File: src/rtl/lfsr_pkg.sv
// Shared types and helpers for the Galois-LFSR random value generator.
package lfsr_pkg;

    typedef enum logic {
        IDLE = 1'b0,
        DRAW = 1'b1
    } gen_state_t;

    // Default maximal-length right-shift Galois tap masks
    localparam logic [7:0]  TAPS_W8  = 8'hB8;        // x^8+x^6+x^5+x^4+1
    localparam logic [15:0] TAPS_W16 = 16'hB400;     // x^16+x^14+x^13+x^11+1
    localparam logic [31:0] TAPS_W32 = 32'h80200003; // x^32+x^22+x^2+x+1

    // One right-shift Galois step; callers zero-extend and truncate to their width
    function automatic logic [31:0] lfsr_next(input logic [31:0] state, input logic [31:0] taps);
        return (state >> 1) ^ (state[0] ? taps : 32'h0);
    endfunction

endpackage

File: src/rtl/lfsr_rand_gen_lfsr.sv
// Loadable Galois LFSR; a zero seed is replaced by DEFAULT_SEED so the
// register can never lock up in the all-zero state.
module galois_lfsr
    import lfsr_pkg::*;
#(
    parameter int               WIDTH        = 16,
    parameter logic [WIDTH-1:0] TAPS         = TAPS_W16,
    parameter logic [WIDTH-1:0] DEFAULT_SEED = 16'hACE1
) (
    input  logic             clk,
    input  logic             rst,
    input  logic             step,
    input  logic             load,
    input  logic [WIDTH-1:0] load_val,
    output logic [WIDTH-1:0] state
);

    logic [WIDTH-1:0] stepped;

    assign stepped = WIDTH'(lfsr_next(32'(state), 32'(TAPS)));

    // Load beats step; zero seed maps to the default seed
    always_ff @(posedge clk or negedge rst) begin
        if (!rst)
            state <= DEFAULT_SEED;
        else if (load)
            state <= (load_val == '0) ? DEFAULT_SEED : load_val;
        else if (step)
            state <= stepped;
    end

endmodule

File: src/rtl/lfsr_rand_gen.sv
// Random value source: one uniform draw in [0, RANGE-1] per write request,
// using rejection sampling on the low RBITS bits of a Galois LFSR.
module lfsr_rand_gen
    import lfsr_pkg::*;
#(
    parameter int                WIDTH        = 16,
    parameter logic [WIDTH-1:0]  TAPS         = TAPS_W16,
    parameter logic [WIDTH-1:0]  DEFAULT_SEED = 16'hACE1,
    parameter longint unsigned   RANGE        = 128
) (
    input  logic             clk,
    input  logic             rst,
    input  logic             seed_load,
    input  logic [WIDTH-1:0] seed,
    input  logic             free_run,
    input  logic             write,
    output logic             busy,
    output logic             valid,
    output logic [WIDTH-1:0] aleatorio
);

    localparam int RBITS = $clog2(RANGE);

    gen_state_t       state_q, state_d;
    logic [WIDTH-1:0] lfsr_q;
    logic [RBITS-1:0] cand;
    logic             in_range;
    logic             lfsr_step;
    logic             accept;

    galois_lfsr #(
        .WIDTH       (WIDTH),
        .TAPS        (TAPS),
        .DEFAULT_SEED(DEFAULT_SEED)
    ) u_lfsr (
        .clk     (clk),
        .rst     (rst),
        .step    (lfsr_step),
        .load    (seed_load),
        .load_val(seed),
        .state   (lfsr_q)
    );

    // For power-of-two RANGE the compare is always true, so no rejects
    assign cand     = RBITS'(lfsr_q);
    assign in_range = (64'(cand) < RANGE);

    // FSM state register
    always_ff @(posedge clk or negedge rst) begin
        if (!rst)
            state_q <= IDLE;
        else
            state_q <= state_d;
    end

    // Next state, LFSR step and accept; seed_load aborts everything
    always_comb begin
        state_d   = state_q;
        lfsr_step = 1'b0;
        accept    = 1'b0;
        case (state_q)
            IDLE: begin
                if (write) begin
                    lfsr_step = 1'b1;
                    state_d   = DRAW;
                end else if (free_run) begin
                    lfsr_step = 1'b1;
                end
            end
            DRAW: begin
                if (in_range) begin
                    accept  = 1'b1;
                    state_d = IDLE;
                end else begin
                    lfsr_step = 1'b1;
                end
            end
            default: state_d = IDLE;
        endcase
        if (seed_load) begin
            state_d   = IDLE;
            lfsr_step = 1'b0;
            accept    = 1'b0;
        end
    end

    // Output register: value held until the next accept, valid is a pulse
    always_ff @(posedge clk or negedge rst) begin
        if (!rst) begin
            aleatorio <= '0;
            valid     <= 1'b0;
        end else begin
            valid <= accept;
            if (accept)
                aleatorio <= WIDTH'(cand);
        end
    end

    assign busy = (state_q == DRAW);

endmodule
File: config.mk
export PLATFORM = ihp-sg13g2
export DESIGN_NAME = lfsr_rand_gen
export DESIGN_NICKNAME = d
export VERILOG_FILES = /design/src/rtl/lfsr_pkg.sv /design/src/rtl/lfsr_rand_gen_lfsr.sv /design/src/rtl/lfsr_rand_gen.sv
export SDC_FILE = /design/constraint.sdc
export NUM_CORES = 1
export LEC_CHECK = 0
export ABC_AREA = 0
export ABC_CLOCK_PERIOD_IN_PS = 1100
export BUFFER_PORTS_ARGS = -buffer_cell sg13g2_buf_4
export CORE_MARGIN = 20
export CORE_UTILIZATION = 45
export CTS_CLUSTER_SIZE = 4
export DETAILED_ROUTE_END_ITERATION = 12
export GPL_ROUTABILITY_DRIVEN = 0
export PLACE_DENSITY = 0.79
export SLEW_MARGIN = 20
export SYNTH_ARGS = -nofsm -noshare
export SYNTH_HDL_FRONTEND = slang
export SYNTH_HIERARCHICAL = 1
export SYNTH_SLANG_ARGS = --single-unit
File: constraint.sdc
create_clock -name clk -period 1.1 [get_ports clk]
set_input_delay 0.055 -clock clk [delete_from_list [all_inputs] [get_ports clk]]
set_output_delay 0.055 -clock clk [all_outputs]
set_load 0.01 [all_outputs]
==> impl_results.html, run 1 <==
<table>
<tr><th>Metric</th><th>Value</th></tr>
<tr><th colspan="2">Status</th></tr>
<tr><td>Result of the run</td><td>finished clean</td></tr>
<tr><th colspan="2">GRT</th></tr>
<tr><td>Vias in the first global route</td><td>1018</td></tr>
<tr><td>Number of antenna violations at the first check in global routing</td><td>0</td></tr>
<tr><td>Tot GR Track Use</td><td>4.940%</td></tr>
<tr><td>Wire length of the first global-routing pass</td><td>6552 um</td></tr>
<tr><td>GR Overflow Total</td><td>0</td></tr>
<tr><td>Maximum number of pins on one net before global-route repair</td><td>9</td></tr>
<tr><th colspan="2">Worst setup path</th></tr>
<tr><td>Critical path's largest stage delay</td><td>0.21 ns</td></tr>
<tr><td>Reg2Reg Setup Slack</td><td>0.09 ns</td></tr>
<tr><td>Worst setup path startpoint</td><td>busy$_DFF_PN0_</td></tr>
<tr><td>Arrival time at the worst endpoint</td><td>1.07 ns</td></tr>
<tr><td>Cell breakdown of the critical path</td><td>nor3_1 &gt; buf_2 &gt; buf_1 &gt; nand2_1 &gt; o21ai_1 &gt; nand2b_1 &gt; o21ai_1</td></tr>
<tr><td>Dominant cell type by count on the critical path</td><td>sg13g2_o21ai_1</td></tr>
<tr><td>Element type at the critical path end</td><td>register</td></tr>
<tr><td>RR Startpoint</td><td>busy$_DFF_PN0_</td></tr>
<tr><td>Startpoint kind of the worst setup timing path</td><td>register</td></tr>
<tr><td>Worst path slowest cell</td><td>sg13g2_dfrbpq_1</td></tr>
<tr><td>Required time of the critical path</td><td>1.16 ns</td></tr>
<tr><td>Worst Path Max Fanout</td><td>6</td></tr>
<tr><td>Category of the most critical setup path</td><td>register to register</td></tr>
<tr><td>Path depth of the worst reg2reg path</td><td>7</td></tr>
<tr><td>Reg-to-reg endpoint</td><td>u_lfsr/state[5]$_DFFE_PN1P_</td></tr>
<tr><th colspan="2">Drt</th></tr>
<tr><td>Post-DR wirelength/cell</td><td>24.38 um</td></tr>
<tr><td>Via count of the routed design</td><td>915</td></tr>
<tr><td>DRC violation total after the first TritonRoute iteration</td><td>48</td></tr>
<tr><td>Final routed DRC violation total</td><td>0</td></tr>
<tr><td>Remaining antenna violation count after routing</td><td>0</td></tr>
<tr><td>Drt via density</td><td>5.446</td></tr>
<tr><td>Wire length after detailed routing</td><td>4096 um</td></tr>
<tr><td>Length of the first detailed-routing pass in iterations</td><td>4</td></tr>
<tr><th colspan="2">Cells and area</th></tr>
<tr><td>ANT cells</td><td>0</td></tr>
<tr><td>Total of fill cells in the finished design</td><td>231</td></tr>
<tr><td>Commonest non-fill, non-tap cell in the layout</td><td>sg13g2_buf_4</td></tr>
<tr><td>Share of post-route cells with drive strength above 1</td><td>22.62%</td></tr>
<tr><td>P&amp;R area growth vs syn</td><td>24.06%</td></tr>
<tr><td>Net count reported at finish</td><td>188</td></tr>
<tr><td>Final std cell area, no fill</td><td>2769 um2</td></tr>
<tr><td>Most frequent cells in the layout</td><td>sg13g2_buf_4, sg13g2_dfrbpq_1, sg13g2_o21ai_1</td></tr>
<tr><th colspan="2">Clock network</th></tr>
<tr><td>Clock tree from TritonCTS</td><td>done</td></tr>
<tr><td>Clock sinks</td><td>25</td></tr>
<tr><td>Clock tree buffer depth</td><td>2</td></tr>
<tr><td>CTS H-tree lvls</td><td>2</td></tr>
<tr><td>Num CTS Buffers</td><td>5</td></tr>
<tr><td>Hold-fix buffer count after cts</td><td>0</td></tr>
<tr><td>Root buffer cell</td><td>sg13g2_buf_4</td></tr>
<tr><td>Clock network latency to the later pin of the worst-skew pair</td><td>0.19 ns</td></tr>
<tr><td>Post-cts repair resize count</td><td>0</td></tr>
<tr><td>Post-CTS clock slew at the launch and capture registers of the worst setup and hold paths</td><td>0.05 ns</td></tr>
<tr><td>Buffers inserted during post-CTS setup optimization</td><td>0</td></tr>
<tr><th colspan="2">Timing</th></tr>
<tr><td>Number of endpoints failing setup at the final stage</td><td>0</td></tr>
<tr><td>Final Slew Violations</td><td>0</td></tr>
<tr><td>Number of max-fanout violations in the final report</td><td>0</td></tr>
<tr><td>Min Clock Period, post-route</td><td>1.007 ns</td></tr>
<tr><td>Max frequency</td><td>993.1 MHz</td></tr>
<tr><td>Unrepaired setup endpoints after global routing</td><td>no</td></tr>
<tr><td>Transition time at the pin with the least slew margin</td><td>0.2274 ns</td></tr>
<tr><td>Worst hold slack</td><td>0.007544 ns</td></tr>
<tr><td>Final period utilization</td><td>91.54%</td></tr>
<tr><td>Sum Neg Setup Slack</td><td>0 ns</td></tr>
<tr><td>Final hold violation count</td><td>0</td></tr>
<tr><td>Worst slew margin</td><td>90.93%</td></tr>
<tr><td>Clock Skews</td><td>0.004244 ns</td></tr>
<tr><th colspan="2">Logic synthesis</th></tr>
<tr><td>Mean Syn Cell Area</td><td>18.00 um2</td></tr>
<tr><td>Number of cells produced by synthesis</td><td>124</td></tr>
<tr><td>Synth warn</td><td>4</td></tr>
<tr><td>Synthesized area</td><td>2232 um2</td></tr>
<tr><th colspan="2">Hold path</th></tr>
<tr><td>Startpoint of the lowest-slack hold path</td><td>write</td></tr>
<tr><td>Worst Hold Endpoint</td><td>busy$_DFF_PN0_</td></tr>
<tr><td>Class of the most critical hold timing path</td><td>input port to register</td></tr>
<tr><td>Min-Delay Path Depth</td><td>3</td></tr>
<tr><th colspan="2">Floorplanning</th></tr>
<tr><td>Starting density of the core</td><td>49.56%</td></tr>
<tr><td>Core Area</td><td>4503 um2</td></tr>
<tr><td>Die Span X</td><td>110.4 um</td></tr>
<tr><td>Die boundary height</td><td>110.4 um</td></tr>
<tr><td>Total die area</td><td>12190 um2</td></tr>
<tr><td>Tap cell count</td><td>0</td></tr>
<tr><td>Cell row count</td><td>17</td></tr>
<tr><td>I/O pin total</td><td>39</td></tr>
<tr><th colspan="2">Flow run</th></tr>
<tr><td>Max capacitance violation total</td><td>0</td></tr>
<tr><th colspan="2">Placed design</th></tr>
<tr><td>Detailed Place HPWL</td><td>3316 um</td></tr>
<tr><td>PortBufs</td><td>29</td></tr>
<tr><td>Area post-placement</td><td>2676 um2</td></tr>
<tr><th colspan="2">Power and ir drop</th></tr>
<tr><td>Overall power consumption</td><td>2.157 mW</td></tr>
<tr><td>Static power due to leakage</td><td>126.3 nW</td></tr>
<tr><td>Maximum VDD drop</td><td>4304 uV</td></tr>
<tr><td>P per Cell Area</td><td>779.0 nW/um2</td></tr>
</table>
-- metal layers --
| metal | wire length (um) | vias to the layer above | GRT usage, % |
|---|---|---|---|
| Metal1 | - | 510 | - |
| Metal5 | 0 | - | 0 |
| Metal3 | 1795 | 6 | 7.620 |
| Metal4 | 22 | 0 | 0 |
| Metal2 | 2278 | 399 | 12.80 |
-- metrics by stage --
stage | setup slack, ns | instances | util [%]
after CTS | 0.06775 | 168 | 61.40
final | 0.09309 | 168 | 61.48
after detailed placement | 0.08846 | 160 | 59.43
after floorplan | 0.2074 | 132 | -
after global placement | 0.1455 | 160 | 59.43
after global routing | 0.005881 | 168 | 61.48
-- how the worst max path moves through the flow --
stage                                        end  slack (ns)  depth (start not counted)
finish               u_lfsr/state[5]$_DFFE_PN1P_        0.09                          7
global route         u_lfsr/state[5]$_DFFE_PN1P_       0.006                          7
CTS                  u_lfsr/state[5]$_DFFE_PN1P_        0.07                          7
detailed placement   u_lfsr/state[5]$_DFFE_PN1P_        0.09                          7
global placement     u_lfsr/state[6]$_DFFE_PN1P_        0.15                          7
floorplan           u_lfsr/state[15]$_DFFE_PN1P_        0.21                          7
-- state kept, by name, indices dropped and copies added (netlist names) --
name / count
aleatorio: 7
valid: 1
busy: 1
u_lfsr/state: 16
-- where the power goes --
part           total [mW]  internal [mW]  switching [mW]
Clock               0.378          0.176           0.202
Sequential           1.43           1.38          0.0505
Combinational       0.349          0.206           0.143
-- critical path, delay by kind of cell, from the launching register on --
kind | cells | cell delay (ns)
compound gates | 2 | 0.09
flops | 1 | 0.21
simple gates | 3 | 0.30
buf+inv | 2 | 0.28
-- final cells by class --
cell class,count,area [um2],share of cell area [%]
tie,9,65.32,2.359
clock buffer,5,72.58,2.621
timing repair buffer,43,526.2,19.00
clock inverter,3,16.33,0.5898
multi-input combinational,77,831.0,30.01
inverter,6,32.66,1.180
sequential,25,1225,44.23
Note: power is estimated with default switching activity, not from simulation.
==> run 2, diff against run 1 <==
--- a/config.mk
+++ b/config.mk
@@ -6,14 +6,14 @@
 export NUM_CORES = 1
 export LEC_CHECK = 0
 export ABC_AREA = 0
-export ABC_CLOCK_PERIOD_IN_PS = 1100
+export ABC_CLOCK_PERIOD_IN_PS = 900
 export BUFFER_PORTS_ARGS = -buffer_cell sg13g2_buf_4
 export CORE_MARGIN = 20
 export CORE_UTILIZATION = 45
 export CTS_CLUSTER_SIZE = 4
 export DETAILED_ROUTE_END_ITERATION = 12
 export GPL_ROUTABILITY_DRIVEN = 0
-export PLACE_DENSITY = 0.79
+export PLACE_DENSITY = 0.82
 export SLEW_MARGIN = 20
 export SYNTH_ARGS = -nofsm -noshare
 export SYNTH_HDL_FRONTEND = slang
==> constraint.sdc (replaced) <==
create_clock -name clk -period 0.9 [get_ports clk]
set_input_delay 0.045 -clock clk [delete_from_list [all_inputs] [get_ports clk]]
set_output_delay 0.045 -clock clk [all_outputs]
set_load 0.01 [all_outputs]
==> impl_results.html, run 2 (same netlist as run 1, synthesis figures left out) <==
<table>
<tr><th>Metric</th><th>Value</th></tr>
<tr><th colspan="2">Cells and area</th></tr>
<tr><td>Net count reported at finish</td><td>195</td></tr>
<tr><td>Total of fill cells in the finished design</td><td>221</td></tr>
<tr><td>Share of post-route cells with drive strength above 1</td><td>23.43%</td></tr>
<tr><td>Max FFs per register</td><td>16</td></tr>
<tr><td>Largest register by flop count</td><td>u_lfsr/state</td></tr>
<tr><td>Fin util</td><td>64.42%</td></tr>
<tr><td>Most frequent cells in the layout</td><td>sg13g2_buf_4, sg13g2_dfrbpq_1, sg13g2_o21ai_1</td></tr>
<tr><td>Commonest non-fill, non-tap cell in the layout</td><td>sg13g2_buf_4</td></tr>
<tr><td>P&amp;R area growth vs syn</td><td>30.00%</td></tr>
<tr><td>Number of standard cells in the final layout excluding fillers</td><td>175</td></tr>
<tr><td>ANT cells</td><td>0</td></tr>
<tr><td>Registers with the most flip-flops</td><td>u_lfsr/state (16), aleatorio (7)</td></tr>
<tr><th colspan="2">Drt</th></tr>
<tr><td>Final routed DRC violation total</td><td>0</td></tr>
<tr><td>Remaining antenna violation count after routing</td><td>0</td></tr>
<tr><td>Wire length after detailed routing</td><td>4395 um</td></tr>
<tr><td>Via count of the routed design</td><td>972</td></tr>
<tr><td>Post-DR wirelength/cell</td><td>25.11 um</td></tr>
<tr><td>Drt via density</td><td>5.554</td></tr>
<tr><td>DRC violation total after the first TritonRoute iteration</td><td>75</td></tr>
<tr><td>Length of the first detailed-routing pass in iterations</td><td>4</td></tr>
<tr><th colspan="2">Timing</th></tr>
<tr><td>Final worst slack</td><td>0.02358 ns</td></tr>
<tr><td>Max frequency</td><td>1141 MHz</td></tr>
<tr><td>Number of endpoints failing setup at the final stage</td><td>0</td></tr>
<tr><td>Final hold violation count</td><td>0</td></tr>
<tr><td>Worst hold slack</td><td>0.009696 ns</td></tr>
<tr><td>Worst slew margin</td><td>91.45%</td></tr>
<tr><td>Unrepaired setup endpoints after global routing</td><td>yes</td></tr>
<tr><td>Transition time at the pin with the least slew margin</td><td>0.2143 ns</td></tr>
<tr><td>Final period utilization</td><td>97.38%</td></tr>
<tr><td>Min Clock Period, post-route</td><td>0.8764 ns</td></tr>
<tr><td>Clock Skews</td><td>0.004433 ns</td></tr>
<tr><td>Number of max-fanout violations in the final report</td><td>0</td></tr>
<tr><td>Final Slew Violations</td><td>0</td></tr>
<tr><th colspan="2">Power and ir drop</th></tr>
<tr><td>Maximum VDD drop</td><td>5633 uV</td></tr>
<tr><td>Design internal power</td><td>2.173 mW</td></tr>
<tr><td>Part of the power in registers</td><td>65.7%</td></tr>
<tr><td>Comb pwr share</td><td>17.1%</td></tr>
<tr><td>Part of the total power dissipated in the clock network</td><td>17.2%</td></tr>
<tr><td>NetSw</td><td>0.4876 mW</td></tr>
<tr><td>Switch share</td><td>18.33%</td></tr>
<tr><td>Static power due to leakage</td><td>123.7 nW</td></tr>
<tr><td>P per Cell Area</td><td>917.1 nW/um2</td></tr>
<tr><th colspan="2">Floorplanning</th></tr>
<tr><td>I/O pin total</td><td>39</td></tr>
<tr><td>Core Area</td><td>4503 um2</td></tr>
<tr><td>Starting density of the core</td><td>49.56%</td></tr>
<tr><td>Cell row count</td><td>17</td></tr>
<tr><td>Die Span X</td><td>110.4 um</td></tr>
<tr><td>Die boundary height</td><td>110.4 um</td></tr>
<tr><td>Tap cell count</td><td>0</td></tr>
<tr><td>Total die area</td><td>12190 um2</td></tr>
<tr><th colspan="2">Placed design</th></tr>
<tr><td>Detailed Place HPWL</td><td>3444 um</td></tr>
<tr><td>Placed cells</td><td>161</td></tr>
<tr><td>Post-Place Worst Slack</td><td>-0.03246 ns</td></tr>
<tr><td>PortBufs</td><td>29</td></tr>
<tr><th colspan="2">Worst setup path</th></tr>
<tr><td>Buffering stage count on the worst path with inverters included</td><td>1</td></tr>
<tr><td>Startpoint kind of the worst setup timing path</td><td>register</td></tr>
<tr><td>Worst path slowest cell</td><td>sg13g2_dfrbpq_1</td></tr>
<tr><td>RR Startpoint</td><td>busy$_DFF_PN0_</td></tr>
<tr><td>Worst setup path startpoint</td><td>busy$_DFF_PN0_</td></tr>
<tr><td>Critical path's largest stage delay</td><td>0.19 ns</td></tr>
<tr><td>Required time of the critical path</td><td>0.98 ns</td></tr>
<tr><td>Largest delay contributor family on the critical path</td><td>multiplexers</td></tr>
<tr><td>Cell breakdown of the critical path</td><td>nor3_2 &gt; buf_4 &gt; mux2_1 &gt; mux2_1</td></tr>
<tr><td>Arrival time at the worst endpoint</td><td>0.95 ns</td></tr>
<tr><td>Worst Path Max Fanout</td><td>8</td></tr>
<tr><td>Dominant cell type by count on the critical path</td><td>sg13g2_mux2_1</td></tr>
<tr><td>Element type at the critical path end</td><td>register</td></tr>
<tr><td>Category of the most critical setup path</td><td>register to register</td></tr>
<tr><th colspan="2">Hold path</th></tr>
<tr><td>Startpoint of the lowest-slack hold path</td><td>seed[6]</td></tr>
<tr><td>Class of the most critical hold timing path</td><td>input port to register</td></tr>
<tr><th colspan="2">Clock network</th></tr>
<tr><td>Root buffer cell</td><td>sg13g2_buf_4</td></tr>
<tr><td>Num CTS Buffers</td><td>5</td></tr>
<tr><td>Clock tree buffer depth</td><td>2</td></tr>
<tr><td>Clock tree from TritonCTS</td><td>done</td></tr>
<tr><td>Clock sinks</td><td>25</td></tr>
<tr><td>Post-CTS clock slew at the launch and capture registers of the worst setup and hold paths</td><td>0.05 ns</td></tr>
<tr><td>CTS H-tree lvls</td><td>2</td></tr>
<tr><td>Clock network latency to the later pin of the worst-skew pair</td><td>0.19 ns</td></tr>
<tr><th colspan="2">GRT</th></tr>
<tr><td>Number of antenna violations at the first check in global routing</td><td>0</td></tr>
<tr><td>Wire length of the first global-routing pass</td><td>6660 um</td></tr>
<tr><td>Maximum number of pins on one net before global-route repair</td><td>9</td></tr>
<tr><td>Tot GR Track Use</td><td>5.117%</td></tr>
<tr><td>GR Overflow Total</td><td>0</td></tr>
<tr><td>Vias in the first global route</td><td>1034</td></tr>
<tr><th colspan="2">Flow run</th></tr>
<tr><td>Max capacitance violation total</td><td>0</td></tr>
<tr><th colspan="2">Status</th></tr>
<tr><td>Result of the run</td><td>finished clean</td></tr>
</table>
-- run 2: worst reg2reg max path: stages, from the launching register on --
cell             delay (ns)
sg13g2_dfrbpq_1        0.19
sg13g2_nor3_2          0.13
sg13g2_buf_4           0.16
sg13g2_mux2_1          0.17
sg13g2_mux2_1          0.12
-- run 2: repair_timing --
action                     4_1_cts  5_1_grt
setup endpoints to repair        9       14
hold endpoints to repair         2        3
hold buffers                     2        3
setup buffers                    0        1
gates resized for setup          1        3
-- run 2: worst paths after layout --
check                                         endpoint  cells after the start  slack [ns]
max reg2reg                u_lfsr/state[9]$_DFFE_PN0P_                      4        0.02
min in group asynchronous  u_lfsr/state[6]$_DFFE_PN1P_                      1        0.06
min                        u_lfsr/state[6]$_DFFE_PN1P_                      2        0.01
max in group asynchronous     aleatorio[4]$_DFFE_PN0P_                      2        0.56
max                        u_lfsr/state[9]$_DFFE_PN0P_                      4        0.02
min reg2reg                   aleatorio[4]$_DFFE_PN0P_                      1        0.32
-- run 2: power by group through the flow --
stage	logic (mW)	clock network, mW	registers (mW)
after floorplan	0.209	0	1.77
after global placement	0.417	0	1.76
after detailed placement	0.431	0	1.77
after CTS	0.440	0.469	1.75
after global routing	0.496	0.501	1.76
final	0.455	0.458	1.75
-- run 2: per-layer routing --
layer	routed length [um]	track usage [%]	vias to the layer above	part of all wire (%)
Metal1	-	-	522	-
Metal2	2515	13.59	429	57
Metal3	1780	7.473	21	41
Metal4	99	0.2357	0	2.3
Metal5	0	0	-	0
-- run 2: cell type report --
class	instances	area (um2)	share of cell area (%)
sequential	25	1225	42.21
multi-input combinational	77	838.3	28.89
timing repair buffer	50	651.4	22.45
clock inverter	3	16.33	0.5629
clock buffer	5	72.58	2.502
inverter	6	32.66	1.126
tie	9	65.32	2.251
-- run 2: through the flow --
stage | power [mW] | area, um2 | setup TNS (ns)
2_1_floorplan | 1.977 | 2290 | 0
3_3_place_gp | 2.180 | 2687 | 0
3_5_place_dp | 2.198 | 2687 | -0.07958
4_1_cts | 2.660 | 2816 | 0
5_1_grt | 2.758 | 2901 | -0.08411
6_report | 2.661 | 2901 | 0
